<file path="config.mk">
export PLATFORM = ihp-sg13g2
export DESIGN_NAME = em_pipe_reg
export DESIGN_NICKNAME = d
export VERILOG_FILES = /design/src/rtl/em_pipe_reg.sv
export SDC_FILE = /design/constraint.sdc
export NUM_CORES = 1
export LEC_CHECK = 0
export BUFFER_PORTS_ARGS = -buffer_cell sg13g2_buf_4
export CAP_MARGIN = 15
export CORE_MARGIN = 22
export CORE_UTILIZATION = 30
export DETAILED_ROUTE_END_ITERATION = 7
export PLACE_DENSITY = 0.57
export SLEW_MARGIN = 20
export SYNTH_ARGS = -nofsm -noshare
export SYNTH_HDL_FRONTEND = slang
export SYNTH_SLANG_ARGS = --single-unit
</file>
<file path="constraint.sdc">
create_clock -name clk -period 1.8 [get_ports clk]
set_input_delay 0.36 -clock clk [delete_from_list [all_inputs] [get_ports clk]]
set_output_delay 0.36 -clock clk [all_outputs]
set_load 0.05 [all_outputs]
</file>
<file path="src/rtl/em_pipe_reg.sv">
// E/M pipeline register: captures E-stage results and control fields for the M stage,
// merges ALU overflow into the exception code, and supports stall-hold and flush-to-bubble.
module em_pipe_reg #(
  parameter logic [31:0] RESET_PC = 32'h0000_3000,
  parameter logic [31:0] FLUSH_PC = 32'h0000_4180,
  parameter logic [4:0]  EXC_OV   = 5'd12
) (
  input  logic        clk,
  input  logic        reset,
  input  logic        flush,
  input  logic        stall,
  input  logic        E_valid,
  input  logic [31:0] E_PC,
  input  logic [31:0] E_instr,
  input  logic [31:0] E_ALUresult,
  input  logic [31:0] E_rtdata,
  input  logic        E_calcROV,
  input  logic        E_DMOV,
  input  logic [4:0]  E_ExcCode,
  input  logic        E_BD,
  input  logic [4:0]  E_regWA,
  input  logic [1:0]  E_Tnew,
  output logic        M_valid,
  output logic [31:0] M_PC,
  output logic [31:0] M_instr,
  output logic [31:0] M_ALUresult,
  output logic [31:0] M_rtdata,
  output logic        M_DMOV,
  output logic [4:0]  M_ExcCode,
  output logic        M_BD,
  output logic [4:0]  M_regWA,
  output logic [1:0]  M_Tnew
);

  logic        valid_reg;
  logic [31:0] pc_reg;
  logic [31:0] instr_reg;
  logic [31:0] alu_reg;
  logic [31:0] rtdata_reg;
  logic        dmov_reg;
  logic [4:0]  exc_reg;
  logic        bd_reg;
  logic [4:0]  regwa_reg;
  logic [1:0]  tnew_reg;

  logic [4:0]  exc_next;
  logic        dmov_next;
  logic [4:0]  regwa_next;
  logic [1:0]  tnew_next;

  // Values captured on a normal load; an invalid E slot carries no write or exception.
  always_comb begin
    exc_next   = 5'd0;
    dmov_next  = 1'b0;
    regwa_next = 5'd0;
    tnew_next  = (E_Tnew == 2'd0) ? 2'd0 : E_Tnew - 2'd1;
    if (E_valid) begin
      dmov_next  = E_DMOV;
      regwa_next = E_regWA;
      if (E_ExcCode != 5'd0)
        exc_next = E_ExcCode;
      else if (E_calcROV)
        exc_next = EXC_OV;
    end
  end

  always_ff @(posedge clk) begin
    if (reset || flush) begin
      valid_reg  <= 1'b0;
      pc_reg     <= reset ? RESET_PC : FLUSH_PC;
      instr_reg  <= 32'd0;
      alu_reg    <= 32'd0;
      rtdata_reg <= 32'd0;
      dmov_reg   <= 1'b0;
      exc_reg    <= 5'd0;
      bd_reg     <= 1'b0;
      regwa_reg  <= 5'd0;
      tnew_reg   <= 2'd0;
    end else if (!stall) begin
      valid_reg  <= E_valid;
      pc_reg     <= E_PC;
      instr_reg  <= E_instr;
      alu_reg    <= E_ALUresult;
      rtdata_reg <= E_rtdata;
      dmov_reg   <= dmov_next;
      exc_reg    <= exc_next;
      bd_reg     <= E_BD;
      regwa_reg  <= regwa_next;
      tnew_reg   <= tnew_next;
    end
  end

  assign M_valid     = valid_reg;
  assign M_PC        = pc_reg;
  assign M_instr     = instr_reg;
  assign M_ALUresult = alu_reg;
  assign M_rtdata    = rtdata_reg;
  assign M_DMOV      = dmov_reg;
  assign M_ExcCode   = exc_reg;
  assign M_BD        = bd_reg;
  assign M_regWA     = regwa_reg;
  assign M_Tnew      = tnew_reg;

endmodule

</file>
==> impl_results.md, run 1 <==
* Status: finished, violations left
* Failing checks: max-fanout violations
* Mean Syn Cell Area at 19.5 um^2
* Clock Skews at 0 ns
* Worst-path clk slew at 0.03 ns
* Max-fanout violation count at 1
* First-pass GRT wire length at 45000 um
* Critical path buffers and inverters at 1
* Post-CTS Resized at 0
* RD Place Congestion at 0.565
* Core Area at 39200 um^2
* Setup bufs post-CTS at 0
* WS Path Type: reg -> out
* Synth cell types at 21
* Metal2 WL at 16900 um
* WL/cell at 27.0 um
* Synth area leader: dfrbpq_1
* Maximum vdd drop at about 0.011 V
* Via-to-Cell Ratio at 4.83
* Layout cell share with drive strength beyond 1 at 0.343
* CP Max Fanout at 2
* Crit-path cells: buf_4
* Die width at ~240 um
* CP startpoint kind: flip-flop
* Area grow syn2layout at 52.0%
* Register Area at 7010 um^2
* ANT nets after route at 0
* Metal4 routed WL at 120 um
* CTS Sinks at 143
* CTS tree: done
* # fillers at ~2300
* Mapped Cells at around 600
* Row count at 52
* Drt pass-1 iters at 4
* Metal2 Resource Use GR at 0.168
* Initial core utilization at 0.306
* Crit path time final at 1.08 ns
* Tap cells at 0
* Post-DP HPWL at 25400 um
* DRC violations left at 0
* Yosys top cell area share at 0.583
* CP Capture Type: output pin
* Vias after detailed routing at 5506
* Most frequent cells in the layout: buf_4 (290), dfrbpq_1 (143), tiehi (143)
* All-Layer GR Usage at 0.0687
* Final Util at 0.466
* Area contributors post-synth: dfrbpq_1 (58%), nand2b_1 (9.6%), a21oi_1 (7.5%)
* Die Span Y at between 200 and 250 um
* Iter 0 DRT Violations at 178
* GR Layer Usage Metal3 at 0.112
* Largest net degree at the start of global routing at 17
* Relative slew slack at 0.897
* Multi-input gate area at 3830 um^2
* Power density over the cells at approximately 490 nW/um^2
* Die area at roughly 60000 um^2
* Final nets at between 1000 and 1500
* Leakage at between 1000 and 1500 nW
* Critical Path Max Stage Delay at 0.20 ns
* Global routing Metal4 resource utilization at 0
* Initial antenna violation count at 0
* Cts hold-fix bufs at 0
* Clk Tree Root Cell: buf_8
* Tightest Pin Transition at 0.257 ns
* Critical Path RT at 1.44 ns
* Worst skew pair latency at 0.37 ns
* Final Hold Vio Count at 0
* CP max-delay cell: dfrbpq_1
* Syn Std Cell Area at 12000 um^2
* Tcrit/Tclk final at 0.599
* CP delay by family, top: flip-flops
* Worst Path Arrival at 0.72 ns
* Final Setup Violations at 0
* Num CTS Buffers at 49
* Metal3 wire len at 13900 um
* Most common cell after layout, fill and taps aside: buf_4
* Hold Crit Class: in -> reg
* RSZ-0062 raised after global routing: no
* Vias in the first global route at 6161
* Pins Over Slew Limit at 0
* Seq/Total Area, Yosys at 0.583
* Synth Warn # at 1
* H-tree levels at 5
* Synthesized flop and latch total at 143
* Maxcap violations at 0
* Grt ovf at 0
* Diode count at 0
* GRT busiest layer: Metal2
* Fin Setup TNS at 0 ns
* WL final at 30900 um
* Bufs on Longest Clock Path at 3
* IO buf count at 290
* Fmax at 0.928 GHz
* Boundary Pins at between 200 and 300
## final cells by class
cell class                      count  share of cell area
Tie cell                          143              0.0568
Inverter                            3             0.00149
Multi-Input combinational cell    424               0.210
Clock inverter                     15             0.00447
Sequential cell                   143               0.383
Clock buffer                       49              0.0823
Timing Repair Buffer              364               0.262
## flip-flops by register name, indices dropped and copies added (netlist names)
name,count
M_ALUresult,32
M_PC,32
M_instr,32
M_rtdata,32
M_ExcCode,5
M_regWA,5
M_Tnew,2
M_BD,1
M_DMOV,1
M_valid,1
## layer usage
metal / part of all wire / up-vias
Metal5: 0 / -
Metal1: - / 3027
Metal2: 0.55 / 2461
Metal4: 0.0039 / 0
Metal3: 0.45 / 18
## through the flow
step / power [mW] / cell area (um^2) / setup slack (ns) / std cells / hold slack (ns)
3_5_place_dp: 5.25 / 16700 / 0.533 / 1077 / 0.293
5_1_grt: 9.35 / 18300 / 0.639 / 1141 / 0.108
2_1_floorplan: 4.95 / 13100 / 0.948 / 760 / 0.411
3_3_place_gp: 5.24 / 16700 / 0.569 / 1077 / 0.291
4_1_cts: 9.13 / 18300 / 0.654 / 1141 / 0.109
6_report: 9.05 / 18300 / 0.722 / 1141 / 0.147
## report_power, final
part | switching, mW | internal (mW) | total, mW
clock | 1.18 | 2.66 | 3.84
combinational | 0.403 | 0.351 | 0.754
sequential | 0.0352 | 4.42 | 4.45
## worst register-to-register path, stage delays in order (launching register included)
cell and delay [ns]:
dfrbpq_1 0.18, nand2b_1 0.07, o21ai_1 0.06, a21oi_1 0.12
## kinds of logic after synthesis
family	count (synthesis)	synth area share
compound gates	146	0.125
other cells	1	0.000604
simple gates	278	0.193
flops	143	0.583
buf+inv	50	0.0979
## final timing paths
| check | startpoint | endpoint | slack [ns] | cells after the start |
|---|---|---|---|---|
| min reg2reg | M_instr[29] | M_instr[29] | 0.30 | 2 |
| max | M_PC[8] | M_PC[8] | 0.72 | 1 |
| min | reset | M_PC[7] | 0.15 | 2 |
| max reg2reg | M_PC[14] | M_PC[14] | 1.23 | 3 |
## Yosys cell counts, drive strengths merged
| master | instances |
|---|---|
| a21oi | 130 |
| nor2b | 5 |
| nand4 | 1 |
| o21ai | 5 |
| nand2b | 127 |
| nand3 | 6 |
| nor2 | 13 |
| buf | 47 |
| inv | 3 |
| nor4 | 1 |
| tiehi | 1 |
| nand2 | 125 |
| a22oi | 11 |
| dfrbpq | 143 |
Power figures use the tool's default switching activity.
==> run 2, diff against run 1 <==
- PLACE_DENSITY: 0.57 -> 0.59
- clock period: 1.8 -> 0.95 ns (I/O delays scaled with it)
==> run 2 against run 1 <==
Against the previous run:
- the run still ends with max-fanout violations unresolved
- register-to-register slack worse by 1.1 ns
- power increased by 94%
- sequential share of layout area down 4.8 points
- via count rose by 10%
==> impl_results.md, run 2 (synthesized netlist as in run 1, its figures left out) <==
* Status: finished, violations left
* Failing checks: max-fanout violations
* Critical Path RT at 1.19 ns
* Layout cell share with drive strength beyond 1 at 0.337
* DRC violations left at 0
* CP Max Fanout at 8
* H-tree levels at 5
* Row count at 52
* Pins Over Slew Limit at 0
* Placed Instances at 1090
* Crit-path cells: dlygate4sd3_1 -> buf_4 -> inv_4 -> nand2_2 -> buf_8 -> buf_4 -> buf_2 -> a21oi_1
* Hold Crit Class: in -> reg
* Maximum vdd drop at 0.0140 V
* Metal3 wire len at about 14000 um
* Design area at 20900 um^2
* Area grow syn2layout at 73.8%
* Iter 0 DRT Violations at 247
* Max-fanout violation count at 1
* Num CTS Buffers at 49
* Final Hold Vio Count at 0
* Die width at 244 um
* CP startpoint kind: primary input
* Final Util at 0.532
* Vias in the first global route at 6680
* Diode count at 0
* Leakage at approximately 1400 nW
* RD Place Congestion at between 0.5 and 0.6
* Tcrit/Tclk final at 0.965
* WS Path Type: in -> reg
* Largest net degree at the start of global routing at 17
* All-Layer GR Usage at 0.0720
* Crit path time final at a little over 0.9 ns
* Drt pass-1 iters at 4
* WL final at ~33000 um
* Register Area at 7010 um^2
* Cell repeated most along the worst path: buf_4
* CTS tree: done
* Fin Setup TNS at 0 ns
* Final nets at 1412
* Final Setup Violations at 0
* CP max-delay cell: dlygate4sd3_1
* Clk Tree Root Cell: buf_8
* Metal4 routed WL at 414 um
* # fillers at 2144
* Grt ovf at 0
* Fmax at 1.09 GHz
* Most common cell after layout, fill and taps aside: buf_4
* Tot Pwr at 17.6 mW
* Most frequent cells in the layout: buf_4 (280), tiehi (143), dfrbpq_1 (142)
* IO buf count at 290
* Final setup margin at between 0.03 and 0.04 ns
* Die area at 59600 um^2
* Hold WS at 0.0182 ns
* First-pass GRT wire length at just under 50000 um
* Worst-path clk slew at about 0.030 ns
* Worst Path Arrival at 1.15 ns
* Via-to-Cell Ratio at approximately 4.7
* Vias after detailed routing at 6058
* Clock Skews at 0 ns
* Boundary Pins at 291
* CTS Sinks at about 140
* Core Area at a little under 40000 um^2
* Initial core utilization at 0.306
* Tightest Pin Transition at 0.177 ns
* Initial antenna violation count at 0
* Post-DP HPWL at 25200 um
* CP Capture Type: flip-flop
* Worst slack, placed at 0.0244 ns
* Metal2 WL at 18600 um
* Worst skew pair latency at around 0.36 ns
* WL/cell at 25.6 um
* Worst r2r path cells at 3
* Critical Path Max Stage Delay at between 0.3 and 0.4 ns
* Fin cells at between 1000 and 1500
* Maxcap violations at 0
* Die Span Y at 244 um
* Relative slew slack at 0.929
* Multi-input gate area at 3830 um^2
* Power density over the cells at ~840 nW/um^2
* Hold Path Stages at 3
* ANT nets after route at 0
* Bufs on Longest Clock Path at 3
* Tap cells at 0
* Placed instance area at ~17000 um^2
==> run 2: layout make-up <==
class,instances,area share
flip-flops and latches,143,0.335
clock inverters,15,0.00391
clock buffers,49,0.0720
multi-input cells,424,0.183
tie cells,143,0.0497
inverters,3,0.00130
repair buffers,500,0.354
==> run 2: repair_timing <==
action,4_1_cts,5_1_grt
gates resized for setup,0,25
hold buffers,121,2
setup endpoints to repair,0,29
setup buffers,0,0
hold endpoints to repair,121,2
==> run 2: routing by layer <==
layer	track usage	part of all wire	vias to the layer above
Metal1	-	-	3293
Metal3	0.110	0.42	49
Metal2	0.185	0.57	2716
Metal4	0.00156	0.013	0
Metal5	0	0	-
==> run 2: final timing paths <==
| check | slack [ns] | start | endpoint |
|---|---|---|---|
| worst max-delay path | 0.03 | flush | M_PC[30] |
| worst min-delay path | 0.02 | E_ALUresult[12] | M_ALUresult[12] |
| worst max register to register | 0.13 | M_PC[12] | M_PC[12] |
| worst min register to register | 0.30 | M_instr[25] | M_instr[25] |
==> run 2: where the power goes <==
part           switching, mW  internal [mW]
sequential            0.0711           8.37
combinational          0.846           1.03
clock                   2.21           5.03
==> run 2: critical path, delay by kind of cell <==
family          cells  cell delay (ns)
buf+inv             6             0.81
compound gates      1             0.08
simple gates        1             0.06
==> run 3, diff against run 2 <==
- CORE_ASPECT_RATIO: not set -> 0.8
- CORE_MARGIN: 22 -> not set
==> run 3 against run 2 <==
Against the previous run:
- the flow still finishes with violations (max-fanout violations)
- first-iteration DRC count down 27%
- sequential share of layout area down 0.96 points
- worst hold slack about the same
- clock skew unchanged
- register-to-register slack lost 0.08 ns
- via count is 1.2% higher
- fmax grew 1.7%
- utilization rose by 1.4 points
- clock-buffer cell count stayed put
- sequential cell count unchanged
- power grew 1.0%
- largest cell class unchanged
==> impl_results.md, run 3 (synthesized netlist as in run 1, its figures left out) <==
* # fillers at between 2000 and 2500
* Die width at 259 um
* Iter 0 DRT Violations at 180
* Net Switching at 3.19 mW
* Most frequent cells in the layout: buf_4 (236), tiehi (143), dlygate4sd3_1 (136)
* Metal4 routed WL at 178 um
* Layout cell share with drive strength beyond 1 at 0.352
* H-tree levels at 5
* Clock Skews at 0 ns
* Fmax at 1.11 GHz
* Design area at 21700 um^2
* Post-DP HPWL at 24200 um
* WL final at 32300 um
* Maximum vdd drop at 0.0216 V
* Tightest Pin Transition at 0.238 ns
* Tot Pwr at 17.7 mW
* Final nets at between 1000 and 1500
* Num CTS Buffers at roughly 50
* Final Util at 0.546
* Placed instance area at between 15000 and 20000 um^2
* Failing checks: max-fanout violations
* Boundary Pins at 291
* CTS tree: done
* Worst skew pair latency at between 0.3 and 0.4 ns
* Clk Tree Root Cell: buf_8
* Initial antenna violation count at 0
* Relative slew slack at 0.905
* Internal at between 10 and 15 mW
* Power density over the cells at 820 nW/um^2
* Register share of total power at 0.477
* Max-fanout violation count at 1
* Critical Path RT at roughly 1.2 ns
* Fin cells at 1293
* Tap cells at 0
* Status: finished, violations left
* Maxcap violations at 0
* Vias in the first global route at about 6700
* Hold Crit Class: in -> reg
* Core Area at 39700 um^2
* First-pass GRT wire length at around 47000 um
* Die Span Y at 214 um
* CP Capture Type: flip-flop
* Metal2 WL at ~18000 um
* Placed Instances at 1093
* Sw frac at 0.180
* Crit path time final at 0.901 ns
* Metal3 wire len at between 10000 and 15000 um
* Final Setup Violations at 0
* Area grow syn2layout at 80.1%
* All-Layer GR Usage at 0.0737
* Die area at about 55000 um^2
* WL/cell at 25.0 um
* Row count at 47
* ANT nets after route at 0
* Final Hold Vio Count at 0
* CTS Sinks at 143
* CP startpoint kind: flip-flop
* WS Path Type: reg -> reg
* Via-to-Cell Ratio at 4.74
* Grt ovf at 0
* DRC violations left at 0
* Pins Over Slew Limit at 0
* Worst Path Arrival at 1.16 ns
* CP Max Fanout at 2
* Largest net degree at the start of global routing at 17
* Bufs on Longest Clock Path at 3
* Most common cell after layout, fill and taps aside: buf_4
* IO buf count at 290
* Diode count at 0
* Hold WS at 0.0181 ns
* Worst-path clk slew at 0.02 ns
* Comb power frac at 0.112
* Vias after detailed routing at 6131
* Clk pwr share at 0.410
* Leakage at 1360 nW
* Tcrit/Tclk final at 0.949
* Initial core utilization at 0.303
* RD Place Congestion at 0.568
* Drt pass-1 iters at 4
==> run 3: cell types whose count changed in the layout (fill, tap and decap cells not counted), sizes merged <==
cell	before	now
buf	426	429
dlygate4sd3	123	136
==> run 3: critical path: stages, from the launching register on <==
cell,delay [ns]
dfrbpq_1,0.19
nand2b_1,0.09
o21ai_1,0.05
a21oi_1,0.08
dlygate4sd3_1,0.38
==> run 3: worst paths after layout <==
check | startpoint | endpoint | slack, ns | cells past startpoint
worst max-delay path | M_PC[7] | M_PC[7] | 0.05 | 4
worst min-delay path | E_PC[24] | M_PC[24] | 0.02 | 3
worst min register to register | M_rtdata[16] | M_rtdata[16] | 0.30 | 2
worst max register to register | M_PC[7] | M_PC[7] | 0.05 | 4
==> run 3: layer usage <==
layer / up-vias / track usage / share of wire
Metal1: 3327 / - / -
Metal2: 2769 / 0.178 / 0.56
Metal3: 35 / 0.122 / 0.43
Metal4: 0 / 0 / 0.0055
Metal5: - / 0 / 0
==> run 3: layout make-up <==
cell class | instances | area (um^2) | share of cell area
clock inverter | 15 | 81.6 | 0.00377
inverter | 3 | 27.2 | 0.00126
clock buffer | 49 | 1500 | 0.0695
timing repair buffer | 516 | 8120 | 0.375
sequential | 143 | 7050 | 0.326
tie | 143 | 1040 | 0.0479
multi-input combinational | 424 | 3830 | 0.177
==> run 3: power by group through the flow <==
| stage | logic [mW] | clock network (mW) | registers, mW |
|---|---|---|---|
| 2_1_floorplan | 0.600 | 0 | 8.78 |
| 3_3_place_gp | 1.55 | 0 | 8.50 |
| 3_5_place_dp | 1.55 | 0 | 8.50 |
| 4_1_cts | 1.89 | 7.41 | 8.44 |
| 6_report | 2.00 | 7.28 | 8.47 |
| 5_1_grt | 2.13 | 7.71 | 8.48 |
==> run 3: repair_timing <==
action / CTS / global route
gates resized for setup: 0 / 86
endpoints found under the hold margin: 125 / 12
hold buffers: 125 / 11
endpoints found under the setup margin: 0 / 59
setup buffers: 0 / 0
==> run 3: per-stage QoR <==
step | setup slack [ns] | TNS (ns)
floorplan | 0.268 | 0
global placement | 0.00651 | 0
detailed placement | -0.126 | -1.13
CTS | 0.0141 | 0
global route | -0.0163 | -0.0740
finish | 0.0486 | 0
